===== src/rtl/pcileech_sysctl_if.sv =====
`default_nettype none
// ============================================================================
// Module      : pcileech_sysctl_if
// Description : Signal bundle between the system-control block and its
//               surroundings (PCIe sideband pads, LED channels, wake request,
//               free-running tick counter and the generated resets).
//   master modport : the surrounding logic / pads (drives the inputs)
//   slave  modport : pcileech_sysctl (drives the outputs)
//   pcie_perst_n  PERST# from pad, asynchronous to clk
//   pcie_present  card-present strap
//   led_act       per-channel activity
//   led_blink_en  per-channel power-on blink enable
//   wake_req      single-clock wake request
//   tickcount64   free-running clock count
//   rst_out       active-high downstream system reset
//   pcie_rst      active-high PCIe-core reset
//   perst_sync_n  PERST# synchronised to clk
//   led           LED drive, 1 = lit
//   pcie_wake_n   WAKE# drive, active-low
// Revision    : 1.0 - initial release
// ============================================================================
interface pcileech_sysctl_if #(
    parameter int NUM_LED = 2
);
    logic               pcie_perst_n;
    logic               pcie_present;
    logic [NUM_LED-1:0] led_act;
    logic [NUM_LED-1:0] led_blink_en;
    logic               wake_req;
    logic [63:0]        tickcount64;
    logic               rst_out;
    logic               pcie_rst;
    logic               perst_sync_n;
    logic [NUM_LED-1:0] led;
    logic               pcie_wake_n;

    modport master (
        output pcie_perst_n, pcie_present, led_act, led_blink_en, wake_req,
        input  tickcount64, rst_out, pcie_rst, perst_sync_n, led, pcie_wake_n
    );

    modport slave (
        input  pcie_perst_n, pcie_present, led_act, led_blink_en, wake_req,
        output tickcount64, rst_out, pcie_rst, perst_sync_n, led, pcie_wake_n
    );
endinterface
`default_nettype wire


===== src/rtl/pcileech_sysctl.sv =====
`default_nettype none
// ============================================================================
// Module      : pcileech_sysctl
// Description : System control: free-running 64-bit tick counter, PERST#
//               synchroniser, reset sequencer (HOLD/RUN/PERST/PREL) producing
//               rst_out and pcie_rst, stretched activity LEDs with power-on
//               blink, and a bounded WAKE# pulse generator.
// Ports       :
//   clk    in  : system clock, all logic on rising edge
//   rst_n  in  : asynchronous active-low reset
//   bus    slave modport of pcileech_sysctl_if (NUM_LED must match)
// Revision    : 1.0 - initial release
// ============================================================================
module pcileech_sysctl #(
    parameter int RST_HOLD_CYCLES   = 64,
    parameter int PERST_HOLD_CYCLES = 256,
    parameter int NUM_LED           = 2,
    parameter int STRETCH_BITS      = 22,
    parameter int BLINK_BIT         = 24,
    parameter int BLINK_WINDOW_BIT  = 27,
    parameter int WAKE_PULSE_CYCLES = 1024
) (
    input  logic                clk,
    input  logic                rst_n,
    pcileech_sysctl_if.slave    bus
);

    typedef enum logic [1:0] {
        S_HOLD  = 2'd0,
        S_RUN   = 2'd1,
        S_PERST = 2'd2,
        S_PREL  = 2'd3
    } state_t;

    localparam int c_WAKE_W = $clog2(WAKE_PULSE_CYCLES + 1);

    localparam logic [15:0]         c_HOLD_LAST = 16'(RST_HOLD_CYCLES - 1);
    // The PERST->PREL edge is itself the first clock after perst_sync_n rose,
    // so PREL terminates one count early to release pcie_rst exactly
    // PERST_HOLD_CYCLES clocks after the synchronised rising edge.
    localparam logic [15:0]         c_PREL_LAST = 16'(PERST_HOLD_CYCLES - 2);
    localparam logic [c_WAKE_W-1:0] c_WAKE_LAST = c_WAKE_W'(WAKE_PULSE_CYCLES - 1);

    // ------------------------------------------------------------------------
    // Tick counter
    // ------------------------------------------------------------------------
    logic [63:0] r_tick;

    always_ff @(posedge clk or negedge rst_n) begin
        if (!rst_n) begin
            r_tick <= '0;
        end else begin
            r_tick <= r_tick + 64'd1;
        end
    end

    assign bus.tickcount64 = r_tick;

    // ------------------------------------------------------------------------
    // PERST# synchroniser
    // ------------------------------------------------------------------------
    logic r_sync1;
    logic r_sync2;

    always_ff @(posedge clk or negedge rst_n) begin
        if (!rst_n) begin
            r_sync1 <= 1'b0;
            r_sync2 <= 1'b0;
        end else begin
            r_sync1 <= bus.pcie_perst_n;
            r_sync2 <= r_sync1;
        end
    end

    assign bus.perst_sync_n = r_sync2;

    // High on the edge at which perst_sync_n goes 0->1.
    logic w_perst_rise;
    assign w_perst_rise = r_sync1 & ~r_sync2;

    // ------------------------------------------------------------------------
    // Reset sequencer
    // ------------------------------------------------------------------------
    state_t      r_state;
    state_t      w_state_nxt;
    logic [15:0] r_seq_cnt;
    logic [15:0] w_seq_cnt_nxt;
    logic        r_rst_out;
    logic        r_pcie_rst;

    always_ff @(posedge clk or negedge rst_n) begin
        if (!rst_n) begin
            r_state    <= S_HOLD;
            r_seq_cnt  <= '0;
            r_rst_out  <= 1'b1;
            r_pcie_rst <= 1'b1;
        end else begin
            r_state    <= w_state_nxt;
            r_seq_cnt  <= w_seq_cnt_nxt;
            r_rst_out  <= (w_state_nxt == S_HOLD);
            r_pcie_rst <= (w_state_nxt != S_RUN);
        end
    end

    always_comb begin
        w_state_nxt   = r_state;
        w_seq_cnt_nxt = r_seq_cnt + 16'd1;
        case (r_state)
            S_HOLD: begin
                if (r_seq_cnt == c_HOLD_LAST) begin
                    w_seq_cnt_nxt = '0;
                    w_state_nxt   = r_sync2 ? S_RUN : S_PERST;
                end
            end
            S_RUN: begin
                w_seq_cnt_nxt = '0;
                if (!r_sync2) begin
                    w_state_nxt = S_PERST;
                end
            end
            S_PERST: begin
                w_seq_cnt_nxt = '0;
                if (r_sync2) begin
                    w_state_nxt = S_PREL;
                end
            end
            S_PREL: begin
                if (!r_sync2) begin
                    w_seq_cnt_nxt = '0;
                    w_state_nxt   = S_PERST;
                end else if (r_seq_cnt == c_PREL_LAST) begin
                    w_seq_cnt_nxt = '0;
                    w_state_nxt   = S_RUN;
                end
            end
            default: begin
                w_seq_cnt_nxt = '0;
                w_state_nxt   = S_HOLD;
            end
        endcase
    end

    assign bus.rst_out  = r_rst_out;
    // An absent card keeps the core in reset without waiting for a clock.
    assign bus.pcie_rst = r_pcie_rst | ~bus.pcie_present;

    // ------------------------------------------------------------------------
    // LEDs: activity stretch with power-on blink overlay
    // ------------------------------------------------------------------------
    logic               w_blink;
    logic [NUM_LED-1:0] w_led_nxt;
    logic [NUM_LED-1:0] r_led;

    assign w_blink = r_tick[BLINK_BIT] & (r_tick[63:BLINK_WINDOW_BIT] == '0);

    genvar gi;
    generate
        for (gi = 0; gi < NUM_LED; gi++) begin : g_led
            logic [STRETCH_BITS-1:0] r_stretch;

            always_ff @(posedge clk or negedge rst_n) begin
                if (!rst_n) begin
                    r_stretch <= '0;
                end else if (bus.led_act[gi]) begin
                    r_stretch <= '1;
                end else if (r_stretch != '0) begin
                    r_stretch <= r_stretch - STRETCH_BITS'(1);
                end
            end

            assign w_led_nxt[gi] = (r_stretch != '0) ^ (w_blink & bus.led_blink_en[gi]);
        end
    endgenerate

    always_ff @(posedge clk or negedge rst_n) begin
        if (!rst_n) begin
            r_led <= '0;
        end else begin
            r_led <= w_led_nxt;
        end
    end

    assign bus.led = r_led;

    // ------------------------------------------------------------------------
    // WAKE# pulse
    // ------------------------------------------------------------------------
    logic                r_wake_n;
    logic [c_WAKE_W-1:0] r_wake_cnt;
    logic                w_wake_start;

    assign w_wake_start = bus.wake_req & r_wake_n & bus.pcie_present & (r_state != S_HOLD);

    always_ff @(posedge clk or negedge rst_n) begin
        if (!rst_n) begin
            r_wake_n   <= 1'b1;
            r_wake_cnt <= '0;
        end else if (!r_wake_n) begin
            // Host came out of PERST# on its own: the wake has served its purpose.
            if (w_perst_rise || (r_wake_cnt == c_WAKE_LAST)) begin
                r_wake_n   <= 1'b1;
                r_wake_cnt <= '0;
            end else begin
                r_wake_cnt <= r_wake_cnt + c_WAKE_W'(1);
            end
        end else if (w_wake_start) begin
            r_wake_n   <= 1'b0;
            r_wake_cnt <= '0;
        end
    end

    assign bus.pcie_wake_n = r_wake_n;

endmodule
`default_nettype wire

===== src/flat_wrapper.sv =====
// flat-port wrapper written by rule: the top's interface ports become plain ports
module pcileech_sysctl_flat 
#(
    parameter int RST_HOLD_CYCLES   = 64,
    parameter int PERST_HOLD_CYCLES = 256,
    parameter int NUM_LED           = 2,
    parameter int STRETCH_BITS      = 22,
    parameter int BLINK_BIT         = 24,
    parameter int BLINK_WINDOW_BIT  = 27,
    parameter int WAKE_PULSE_CYCLES = 1024
)
  (clk, rst_n, bus_pcie_perst_n, bus_pcie_present, bus_led_act, bus_led_blink_en, bus_wake_req, bus_tickcount64, bus_rst_out, bus_pcie_rst, bus_perst_sync_n, bus_led, bus_pcie_wake_n);
  pcileech_sysctl_if #(.NUM_LED(NUM_LED)) bus_i ();
  input  logic clk;
  input  logic rst_n;
  input wire logic [$bits(bus_i.pcie_perst_n)-1:0] bus_pcie_perst_n;
  input wire logic [$bits(bus_i.pcie_present)-1:0] bus_pcie_present;
  input wire logic [$bits(bus_i.led_act)-1:0] bus_led_act;
  input wire logic [$bits(bus_i.led_blink_en)-1:0] bus_led_blink_en;
  input wire logic [$bits(bus_i.wake_req)-1:0] bus_wake_req;
  output wire logic [$bits(bus_i.tickcount64)-1:0] bus_tickcount64;
  output wire logic [$bits(bus_i.rst_out)-1:0] bus_rst_out;
  output wire logic [$bits(bus_i.pcie_rst)-1:0] bus_pcie_rst;
  output wire logic [$bits(bus_i.perst_sync_n)-1:0] bus_perst_sync_n;
  output wire logic [$bits(bus_i.led)-1:0] bus_led;
  output wire logic [$bits(bus_i.pcie_wake_n)-1:0] bus_pcie_wake_n;
  assign bus_i.pcie_perst_n = bus_pcie_perst_n;
  assign bus_i.pcie_present = bus_pcie_present;
  assign bus_i.led_act = bus_led_act;
  assign bus_i.led_blink_en = bus_led_blink_en;
  assign bus_i.wake_req = bus_wake_req;
  assign bus_tickcount64 = bus_i.tickcount64;
  assign bus_rst_out = bus_i.rst_out;
  assign bus_pcie_rst = bus_i.pcie_rst;
  assign bus_perst_sync_n = bus_i.perst_sync_n;
  assign bus_led = bus_i.led;
  assign bus_pcie_wake_n = bus_i.pcie_wake_n;
  pcileech_sysctl #(.RST_HOLD_CYCLES(RST_HOLD_CYCLES), .PERST_HOLD_CYCLES(PERST_HOLD_CYCLES), .NUM_LED(NUM_LED), .STRETCH_BITS(STRETCH_BITS), .BLINK_BIT(BLINK_BIT), .BLINK_WINDOW_BIT(BLINK_WINDOW_BIT), .WAKE_PULSE_CYCLES(WAKE_PULSE_CYCLES)) u_core (.clk(clk), .rst_n(rst_n), .bus(bus_i));
endmodule

===== config.mk =====
export PLATFORM = ihp-sg13g2
export DESIGN_NAME = pcileech_sysctl_flat
export DESIGN_NICKNAME = d
export VERILOG_FILES = /design/src/rtl/pcileech_sysctl_if.sv /design/src/rtl/pcileech_sysctl.sv /design/src/flat_wrapper.sv
export SDC_FILE = /design/constraint.sdc
export NUM_CORES = 1
export LEC_CHECK = 0
export BUFFER_PORTS_ARGS = -buffer_cell sg13g2_buf_4
export CORE_MARGIN = 25
export CORE_UTILIZATION = 58
export CTS_BUF_LIST = sg13g2_buf_4 sg13g2_buf_8 sg13g2_buf_16
export DETAILED_ROUTE_END_ITERATION = 6
export GPL_TIMING_DRIVEN = 0
export HOLD_SLACK_MARGIN = 0.1
export PLACE_DENSITY = 0.81
export SLEW_MARGIN = 30
export SYNTH_ARGS = -nofsm -noshare
export SYNTH_HDL_FRONTEND = slang
export SYNTH_SLANG_ARGS = --single-unit

===== constraint.sdc =====
create_clock -name clk -period 1.8 [get_ports clk]
set_clock_uncertainty 0.1 [all_clocks]
set_input_delay 0 -clock clk [delete_from_list [all_inputs] [get_ports clk]]
set_output_delay 0 -clock clk [all_outputs]
set_load 0.05 [all_outputs]

# Word-level counts from Yosys, hierarchy flattened
# Index checks and enable logic that the tools add are counted.
# op_classes
n_addsub,5
n_eq_ne,8
muxes,21
bitwise_logic,12
n_reduce_logical,10
# op_table
operator,n
$mux 22,4
$add 64x1->64 const B,1
$mux 16,3
$pmux 16 s3,1
$reduce_bool 22->1,2
$sub 22x1->22 const B,2
$logic_not 37->1,1
$mux 11,3
$add 16x1->16 const B,1
$eq 16x6->1 const B,1
$eq 16x8->1 const B,1
$mux 2,6
$add 11x1->11 const B,1
$eq 11x10->1 const B,1
$pmux 2 s4,1
$and 1x1->1,7
$reduce_bool 2->1,3
$eq 2x2->1 const B,2
$logic_not 2->1,2
$mux 1,3
$eq 2x1->1 const B,1
$ne 2x1->1 const B,1
$ne 2x2->1 const B,1
$not 1->1,2
4 further kinds,5
# totals
reg_bits,144
input_bits,9
out_inout_bits,70
elab_cells,68

# Logic depth before layout (Yosys ltp)
# Gate-level depths: netlist of the first run.
# depth
depth_word,5
mapped_depth,8
mapped_depth_nobuf,5

# Least setup slack after synthesis of the first run
# OpenSTA, ideal clock, no wires.
# synth_timing
path_kind,register -> register
startpoint,register u_core.r_tick[29] (netlist: u_core.bus.tickcount64[29])
endpoint,register u_core.r_tick[59] (netlist: u_core.bus.tickcount64[59])
setup_time_ns,0.130
t_arrival_ns,1.388
slack_ns,0.182
stages_incl_launch_ff,9
path_buffers,3
cell_sequence,dfrbpq_1 buf_8 nand4_1 nor4_2 nand4_1 buf_4 buf_8 nor3_2 xor2_1
# synth_via
elab_chain_cells,1
# synth_rtl
element,line,source
"start, declared",pcileech_sysctl.sv:47,logic [63:0] r_tick;
"start signal, assigned",pcileech_sysctl.sv:53,r_tick <= r_tick + 64'd1;
$add 64x1->64,pcileech_sysctl.sv:53,
# No other way between the ends.
# A chain may end at the register's enable or synchronous reset.

# Final worst setup path of the first run
# layout_timing
startpoint,register u_core.r_tick[29] (netlist: u_core.bus.tickcount64[29])
endpoint,register u_core.r_tick[51] (netlist: u_core.bus.tickcount64[51])
# The elaborated chain is that of the path after synthesis.

==> results.py, run 1 <==
metrics = {
    "routing": {
        "via_per_inst": 6.33,
        "routedWlPerCell_um": 26.8,
        "vias": 5668,
        "wl_um": 24000,
        "postRouteAntennaNets": 0,
        "remaining_drc_errors": 0,
        "drtIter0Drc": 490,
        "firstDrtPassIters": 4,
    },
    "floorplan": {
        "die-height_um": 199,
        "initial_utilization_pct": 60.3,
        "die_area_um2": 39400,
        "core_um2": 21200,
        "taps": 0,
        "io_pins": 79,
        "dieWidth_um": 199,
        "rows": 38,
    },
    "setup_path": {
        "cp_cell_sequence": "buf_8 -> nand4_1 -> nor4_2 -> nand4_1 -> buf_4 -> buf_8 -> buf_2 -> nor2_1 -> xnor2_1",
        "path_buf_inv": 4,
        "critPathMaxFanout": 8,
        "r2r_start": "u_core.bus.tickcount64[29]",
        "worstPathRequired_ns": 1.93,
        "rrSetupSlack_ns": 0.09,
        "endpoint_kind": "register",
        "path_class": "reg -> reg",
        "cp.arrival_ns": 1.84,
        "slowest_stage": "nor4_2",
        "cpPeakStageDelay_ns": 0.22,
        "reg2reg_to": "u_core.bus.tickcount64[51]",
        "start_kind": "register",
        "r2r_cells": 9,
        "path_delay_family": "simple AND/OR/NAND/NOR gates",
    },
    "timing": {
        "rsz0062_at_grt": "no",
        "drv_fanout": 1,
        "worst_pin_slew_ns": 0.395,
        "max_freq_mhz": 584,
        "hold_viol_final": 0,
        "min_period_ns": 1.71,
        "relSlewSlack_pct": 84.2,
        "setup_viol": 0,
        "finalCritPeriodShare_pct": 95.1,
        "final_max_slew_viol_count": 0,
    },
    "clock_tree": {
        "cts_buffers": 49,
        "clockBufferDepth": 3,
        "clock_latency_ns": 0.37,
        "cts_sinks": 144,
        "cts-root-buf": "buf_8",
        "cts_tree": "done",
        "htree_levels": 5,
        "path_clk_slew_ns": 0.02,
    },
    "global_routing": {
        "grt_pass1_vias": 5790,
        "grt_pass1_wl_um": 38500,
        "grt_overflow": 0,
        "groute.usage.overall_pct": 8.37,
        "grt_max_degree": 17,
        "grt_antenna_before_repair": 0,
    },
    "power": {
        "irDropWorstVdd_uv": 6840,
        "power.density_nw_per_um2": 511,
        "p_leak_nw": 467,
        "finalPower_mw": 8.21,
    },
    "outcome": {
        "status": "finished, violations left",
        "violations": "max-fanout violations",
    },
    "layout": {
        "final_cell_mix": "dfrbpq_1 (143), buf_4 (84), buf_1 (68), xnor2_1 (62), nand2_1 (52)",
        "drive_gt1_share_pct": 18.3,
        "fin_cells": 896,
        "layout_commonest_cell": "dfrbpq_1",
        "diodes": 0,
        "n_fill_cell": 817,
        "final_nets": 891,
        "post-route-util_pct": 75.7,
        "flow.area_growth_from_synthesis_pct": 25.7,
    },
    "synthesis": {
        "synth.avg_cell_area_um2": 18.4,
        "syn_nets": 704,
        "yosysWarnings": 1,
        "synth_flop_cell": "dfrbpq_1",
        "synth_area_um2": 12800,
        "ys_seq_area_share_pct": 55.1,
        "ys_ff_latch": 144,
        "syn_inst": 695,
        "synth_area_leaders": "dfrbpq_1 (55%), xnor2_1 (7.0%), nand3_1 (3.2%), nand4_1 (3.1%), xor2_1 (3.1%)",
        "synth_top_cell_by_area": "dfrbpq_1",
        "synth.distinct_cells": 31,
        "synth_top_area_share_pct": 55.1,
    },
    "placement": {
        "dp_hpwl_um": 17500,
        "routabilityCongestion": 0.522,
        "dp.cells": 807,
        "portBuffers": 77,
    },
    "hold_path": {
        "hold_class": "in -> reg",
        "min_to": "u_core.g_led[0].r_stretch[1]",
        "hold_depth": 4,
        "min_from": "bus_led_act[0]",
    },
    "job": {
        "cap_violations": 0,
    },
}
[power by group]
group | internal, mW | switching (mW) | total, mW
sequential | 4.23 | 0.0246 | 4.25
clock | 2.66 | 1.15 | 3.81
combinational | 0.0643 | 0.0870 | 0.151
[cell type report]
cell class,count,area (um2),share of cell area (%)
plain buffers,37,385,2.39
clock buffers,49,1500,9.35
clock inverters,16,87.1,0.542
inverters,30,163,1.02
multi-input cells,484,5210,32.4
flip-flops and latches,144,7060,43.9
repair buffers,136,1680,10.4
[state kept, by name (all words and copies together) (netlist names)]
signal and count:
u_core.bus.led 2, u_core.r_sync1 1, u_core.r_state 2, u_core.bus.rst_out 1, u_core.r_seq_cnt 16, u_core.bus.tickcount64 64
u_core.bus.pcie_wake_n 1, u_core.bus.perst_sync_n 1, u_core.r_wake_cnt 11, u_core.g_led.r_stretch 44, u_core.r_pcie_rst 1
[synthesized netlist by cell type (all sizes together) (14+ instances only)]
cell type / n
nand2b: 17
nor4: 32
xnor2: 62
nand4: 36
inv: 30
nor3: 20
dfrbpq: 144
nand3: 45
nand2: 52
xor2: 27
a21oi: 28
buf: 37
nor2: 39
nor2b: 14
o21ai: 37
and2: 21
[timing repair]
| action | CTS | global route |
|---|---|---|
| hold endpoints to repair | 53 | 0 |
| pin swaps | 4 | 7 |
| setup endpoints to repair | 15 | 16 |
| setup buffers | 5 | 7 |
| hold buffers | 12 | 0 |
| gates resized for setup | 3 | 5 |
[kinds of logic (layout without fill, tap and decap cells)]
| logic type | Yosys count | in the layout | share of synthesized area [%] |
|---|---|---|---|
| compound gates | 72 | 72 | 5.27 |
| buf+inv | 67 | 268 | 4.28 |
| simple gates | 323 | 323 | 25.2 |
| flops | 144 | 144 | 55.1 |
| xor+xnor | 89 | 89 | 10.1 |
[worst min-delay path: stages]
cell and delay (ns):
dlygate4sd3_1 0.37, buf_8 0.08, a21oi_1 0.03, o21ai_1 0.04
[routing by layer]
metal | share of wire (%) | routed length [um] | global-route usage (%) | vias up
Metal1 | - | - | - | 2922
Metal2 | 58 | 13800 | 22.8 | 2647
Metal3 | 41 | 9740 | 11.9 | 99
Metal4 | 1.9 | 453 | 0.0113 | 0
Metal5 | 0 | 0 | 0 | -
[stage by stage]
| step | instance area [um2] | hold WS [ns] | TNS [ns] | setup slack (ns) |
|---|---|---|---|---|
| floorplan | 12800 | -0.0678 | 0 | 0.182 |
| global placement | 13900 | -0.00749 | 0 | 0.148 |
| detailed placement | 14200 | -0.00615 | -1.41 | -0.174 |
| CTS | 16000 | 0.105 | 0 | 0.0338 |
| global route | 16100 | 0.139 | 0 | 0.00431 |
| finish | 16100 | 0.115 | 0 | 0.0890 |
[worst max path at each step]
stage | startpoint | to | slack [ns] | cells after the start
2_1_floorplan | u_core.bus.tickcount64[29] | u_core.bus.tickcount64[59] | 0.18 | 8
3_3_place_gp | u_core.bus.tickcount64[31] | u_core.bus.tickcount64[59] | 0.15 | 7
3_5_place_dp | u_core.bus.tickcount64[24] | u_core.bus.tickcount64[47] | -0.17 | 9
4_1_cts | u_core.bus.tickcount64[24] | u_core.bus.tickcount64[51] | 0.03 | 9
5_1_grt | u_core.bus.tickcount64[29] | u_core.bus.tickcount64[52] | 0.004 | 9
6_report | u_core.bus.tickcount64[29] | u_core.bus.tickcount64[51] | 0.09 | 9
No activity file was read; power rests on OpenSTA's default activity.
==> run 2, diff against run 1 <==
- CAP_MARGIN: default -> 15
- GPL_TIMING_DRIVEN: 0 -> default
- SETUP_SLACK_MARGIN: default -> 0.15
==> run 2 against run 1 <==
The run still ends with max-fanout violations unresolved. Via count shrank 0.12%. Maximum frequency is 8.0% higher. Sequential power is essentially flat. Combinational power down 6%. First-iteration DRC count decreased by 19%. Final area is 1.5% lower. Die area did not move. Power shrank 0.29%. Largest power group unchanged.
==> results.py, run 2 (synthesis results as in run 1) <==
metrics = {
    "routing": {
        "postRouteAntennaNets": 0,
        "drtIter0Drc": 399,
        "remaining_drc_errors": 0,
        "via_per_inst": 6.46,
        "wl_um": 24000,
        "routedWlPerCell_um": 27.4,
        "vias": 5661,
        "firstDrtPassIters": 4,
    },
    "floorplan": {
        "core_um2": 21200,
        "die_area_um2": 39400,
        "initial_utilization_pct": 60.3,
        "io_pins": 79,
        "taps": 0,
        "dieWidth_um": 199,
        "rows": 38,
        "die-height_um": 199,
    },
    "layout": {
        "drive_gt1_share_pct": 18.8,
        "diodes": 0,
        "flow.area_growth_from_synthesis_pct": 23.8,
        "fin_cells": 876,
        "final_nets": 871,
        "final_cell_mix": "dfrbpq_1 (137), buf_4 (81), xnor2_1 (62), buf_1 (54), nand2_1 (52)",
        "n_fill_cell": 844,
        "largest_reg_flops": 64,
        "layout_commonest_cell": "dfrbpq_1",
    },
    "setup_path": {
        "r2r_start": "u_core.bus.tickcount64[36]",
        "cpPeakStageDelay_ns": 0.23,
        "worstPathRequired_ns": 1.94,
        "critPathMaxFanout": 8,
        "path_buf_inv": 2,
        "path_class": "reg -> reg",
        "start_kind": "register",
        "path_delay_family": "simple AND/OR/NAND/NOR gates",
        "cp_cell_sequence": "nand4_1 -> nor4_2 -> nand4_1 -> buf_4 -> buf_1 -> nor4_2 -> xor2_1",
        "slowest_stage": "dfrbpq_1",
        "endpoint_kind": "register",
        "cp.arrival_ns": 1.72,
        "cp-startpoint": "u_core.bus.tickcount64[36]",
    },
    "timing": {
        "whs_ns": 0.112,
        "hold_viol_final": 0,
        "max_freq_mhz": 631,
        "worst_pin_slew_ns": 0.439,
        "finalCritPeriodShare_pct": 88.0,
        "min_period_ns": 1.58,
        "tns_ns": 0,
        "relSlewSlack_pct": 82.5,
        "rsz0062_at_grt": "no",
        "setup_viol": 0,
        "final_max_slew_viol_count": 0,
        "drv_fanout": 1,
    },
    "hold_path": {
        "hold_class": "in -> reg",
        "min_from": "bus_led_act[1]",
    },
    "clock_tree": {
        "path_clk_slew_ns": 0.02,
        "cts_buffers": 49,
        "cts-root-buf": "buf_8",
        "clockBufferDepth": 3,
        "clock_latency_ns": 0.37,
        "cts_tree": "done",
        "htree_levels": 5,
        "cts_sinks": 144,
    },
    "power": {
        "power.density_nw_per_um2": 517,
        "p_leak_nw": 474,
        "finalPower_mw": 8.19,
        "irDropWorstVdd_uv": 5670,
    },
    "global_routing": {
        "grt_max_degree": 17,
        "grt_overflow": 0,
        "grt_antenna_before_repair": 0,
        "grt_pass1_vias": 5843,
        "grt_pass1_wl_um": 38400,
        "groute.usage.overall_pct": 8.26,
    },
    "placement": {
        "dp.cells": 787,
        "dp_hpwl_um": 17500,
        "routabilityCongestion": 0.532,
        "portBuffers": 78,
    },
    "job": {
        "cap_violations": 0,
    },
    "outcome": {
        "violations": "max-fanout violations",
        "status": "finished, violations left",
    },
}
-- run 2: cell types whose count changed in the layout (fill, tap and decap cells not counted), moves of 3 or more --
cell,delta
dfrbpq_1,-6
dfrbpq_2,+6
buf_1,-14
buf_8,-5
buf_4,-3
buf_2,+3
-- run 2: power by group --
part	internal, mW	total [mW]	switching, mW
Combinational	0.0606	0.142	0.0815
Sequential	4.23	4.26	0.0322
Clock	2.66	3.79	1.13
-- run 2: final timing paths --
check	to	slack, ns	cells after the start
max in group asynchronous	u_core.g_led[1].r_stretch[14]	0.86	5
min	u_core.g_led[1].r_stretch[3]	0.11	3
min in group asynchronous	u_core.bus.tickcount64[17]	0.25	3
min reg2reg	u_core.bus.perst_sync_n	0.14	0
max	u_core.bus.tickcount64[61]	0.22	7
max reg2reg	u_core.bus.tickcount64[61]	0.22	7
-- run 2: through the flow --
stage	utilization [%]	instance area, um2	worst slack (ns)
floorplan	-	12800	0.182
global placement	65.6	13900	0.189
detailed placement	65.6	13900	0.123
CTS	74.1	15700	0.143
global route	74.6	15800	0.121
finish	74.6	15800	0.215
-- run 2: worst register-to-register path: cells and delay by family, from the launching register on --
family                 cells  stage delay, ns
buffers and inverters      2            0.22
flip-flops                 1            0.23
XOR/XNOR                   1            0.13
AND/OR/NAND/NOR            4            0.78
-- run 2: cell type report --
| type | count | area, um2 | share of cell area (%) |
|---|---|---|---|
| clock buffers | 49 | 1500 | 9.50 |
| clock inverters | 16 | 87.1 | 0.550 |
| inverters | 30 | 163 | 1.03 |
| multi-input cells | 484 | 5210 | 32.9 |
| flip-flops and latches | 144 | 7070 | 44.6 |
| repair buffers | 153 | 1810 | 11.4 |
-- run 2: repair_timing --
action                                  4_1_cts  5_1_grt
hold buffers                                 11        0
endpoints found under the setup margin        7       25
setup buffers                                 3       10
resized for setup                             0       12
hold endpoints to repair                     92        0
pin swaps                                     3        9
-- run 2: routing by layer --
metal	up-vias	track usage [%]	wire [um]
Metal4	2	0.124	1010
Metal3	171	11.6	9470
Metal5	-	0	17
Metal1	2868	-	-
Metal2	2620	22.5	13500
==> run 3, diff against run 2 <==
- CORE_UTILIZATION: 58 -> 53
- PLACE_DENSITY: 0.81 -> 0.78
- clock period: 1.8 -> 1.3 ns (I/O delays scaled with it)
==> run 3 against run 2 <==
The run ends with max-fanout violations, negative setup slack unresolved. Worst setup slack lost 0.37 ns. Cell count grew 20%. Critical path depth grew 1. First-iteration DRC count grew 23%. Non-clock buffer count grew 173. Maximum frequency grew 9.2%. Sequential power grew 38%. Core utilization grew 2.3 points. Final area grew 14%. Global-route usage grew 0.45 points. Hold slack gained 0.0095 ns. Register-to-register slack lost 0.37 ns. Critical endpoint is now u_core.bus.tickcount64[43].
==> results.py, run 3 (synthesis results as in run 1) <==
metrics = {
    "timing": {
        "hold_viol_final": 0,
        "setup_viol": 46,
        "final_max_slew_viol_count": 0,
        "relSlewSlack_pct": 89.8,
        "drv_fanout": 1,
        "worst_pin_slew_ns": 0.255,
        "rsz0062_at_grt": "yes",
        "whs_ns": 0.122,
        "max_freq_mhz": 689,
        "finalCritPeriodShare_pct": 112,
        "min_period_ns": 1.45,
        "worst_slack_ns": -0.152,
    },
    "floorplan": {
        "die-height_um": 205,
        "taps": 0,
        "dieWidth_um": 205,
        "die_area_um2": 42200,
        "initial_utilization_pct": 54.8,
        "rows": 40,
        "core_um2": 23400,
        "io_pins": 79,
    },
    "setup_path": {
        "slowest_stage": "dfrbpq_2",
        "endpoint_kind": "register",
        "cpPeakStageDelay_ns": 0.19,
        "start_kind": "register",
        "cp.arrival_ns": 1.58,
        "cp_cell_sequence": "nand4_1 -> nor4_2 -> buf_2 -> nand3b_1 -> buf_2 -> buf_8 -> nor4_2 -> xor2_1",
        "path_class": "reg -> reg",
        "critPathMaxFanout": 3,
        "worstPathRequired_ns": 1.43,
    },
    "layout": {
        "fin_area_um2": 18000,
        "final_nets": 1044,
        "fin_cells": 1049,
        "largest_reg_flops": 64,
        "layout_commonest_cell": "buf_1",
        "n_fill_cell": 861,
        "post-route-util_pct": 76.9,
        "flow.area_growth_from_synthesis_pct": 40.5,
        "drive_gt1_share_pct": 33.8,
        "diodes": 0,
        "final_cell_mix": "buf_1 (175), buf_4 (85), dfrbpq_1 (72), dfrbpq_2 (72), xnor2_1 (62)",
    },
    "clock_tree": {
        "cts_buffers": 49,
        "clockBufferDepth": 3,
        "cts_sinks": 144,
        "cts_tree": "done",
        "path_clk_slew_ns": 0.03,
        "clock_latency_ns": 0.37,
        "cts-root-buf": "buf_8",
        "htree_levels": 5,
    },
    "placement": {
        "portBuffers": 78,
        "dp.cells": 889,
        "routabilityCongestion": 0.540,
        "dpl_cell_area_um2": 15000,
        "dp_hpwl_um": 18300,
        "dp_slack_ns": -0.143,
    },
    "power": {
        "internal_power_mw": 9.66,
        "p_switching_mw": 1.81,
        "combPwrFrac_pct": 2.1,
        "p_leak_nw": 513,
        "power_frac_seq_pct": 51.5,
        "power.density_nw_per_um2": 638,
        "irDropWorstVdd_uv": 14000,
        "clkPwrFrac_pct": 46.4,
        "swShare_pct": 15.8,
    },
    "routing": {
        "routedWlPerCell_um": 27.8,
        "vias": 6502,
        "wl_um": 29100,
        "remaining_drc_errors": 0,
        "firstDrtPassIters": 5,
        "drtIter0Drc": 490,
        "postRouteAntennaNets": 0,
        "via_per_inst": 6.20,
    },
    "global_routing": {
        "grt_pass1_vias": 6404,
        "grt_antenna_before_repair": 0,
        "grt_pass1_wl_um": 43000,
        "grt_max_degree": 17,
        "groute.usage.overall_pct": 8.71,
        "grt_overflow": 0,
    },
    "outcome": {
        "violations": "max-fanout violations, negative setup slack",
        "status": "finished, violations left",
    },
    "job": {
        "cap_violations": 0,
    },
    "hold_path": {
        "hold_class": "in -> reg",
    },
}
## run 3: per-stage QoR
| stage | TNS (ns) | total power [mW] |
|---|---|---|
| 2_1_floorplan | -6.02 | 6.02 |
| 3_3_place_gp | -1.95 | 6.12 |
| 3_5_place_dp | -2.75 | 6.13 |
| 4_1_cts | -1.61 | 11.4 |
| 5_1_grt | -7.96 | 11.7 |
| 6_report | -3.20 | 11.5 |
## run 3: what timing repair did
action	4_1_cts	5_1_grt
setup buffers	44	39
hold buffers	12	1
endpoints found under the setup margin	120	128
gates resized for setup	80	51
pin swaps	57	65
endpoints found under the hold margin	104	6
## run 3: worst paths after layout
path | slack [ns] | endpoint | depth (start not counted) | start
setup reg to reg | -0.15 | u_core.bus.tickcount64[43] | 8 | u_core.bus.tickcount64[3]
max in group asynchronous | 0.46 | u_core.g_led[1].r_stretch[18] | 4 | rst_n
hold reg to reg | 0.13 | u_core.bus.perst_sync_n | 0 | u_core.r_sync1
min in group asynchronous | 0.13 | u_core.bus.tickcount64[52] | 2 | rst_n
setup / recovery | -0.15 | u_core.bus.tickcount64[43] | 8 | u_core.bus.tickcount64[3]
hold / removal | 0.12 | u_core.bus.led[1] | 4 | bus_led_blink_en[1]
## run 3: area by class of cell
type / instances / area, um2 / area share (%)
flip-flops and latches: 144 / 7190 / 40.0
repair buffers: 326 / 3430 / 19.1
clock inverters: 16 / 87.1 / 0.484
multi-input cells: 484 / 5610 / 31.2
inverters: 30 / 163 / 0.908
clock buffers: 49 / 1500 / 8.37
## run 3: routing by layer
layer | wire, um | share of wire, % | GRT usage, % | vias to the layer above
Metal4 | 1820 | 6.2 | 0.638 | 0
Metal3 | 11300 | 39 | 12.2 | 270
Metal2 | 16000 | 55 | 23.3 | 3010
Metal1 | - | - | - | 3222
Metal5 | 0 | 0 | 0 | -
## run 3: power groups by stage
stage          clock [mW]  sequential (mW)  combinational (mW)
4_1_cts              5.32             5.90               0.219
5_1_grt              5.58             5.90               0.261
3_3_place_gp            0             5.94               0.182
6_report             5.32             5.90               0.241
2_1_floorplan           0             5.94              0.0783
3_5_place_dp            0             5.94               0.190
## run 3: critical path, delay by kind of cell, from the launching register on
family	cells	cell delay, ns
xor gates and xnor gates	1	0.16
buffers and inverters	3	0.32
DFF	1	0.19
and+or+nand+nor	4	0.54
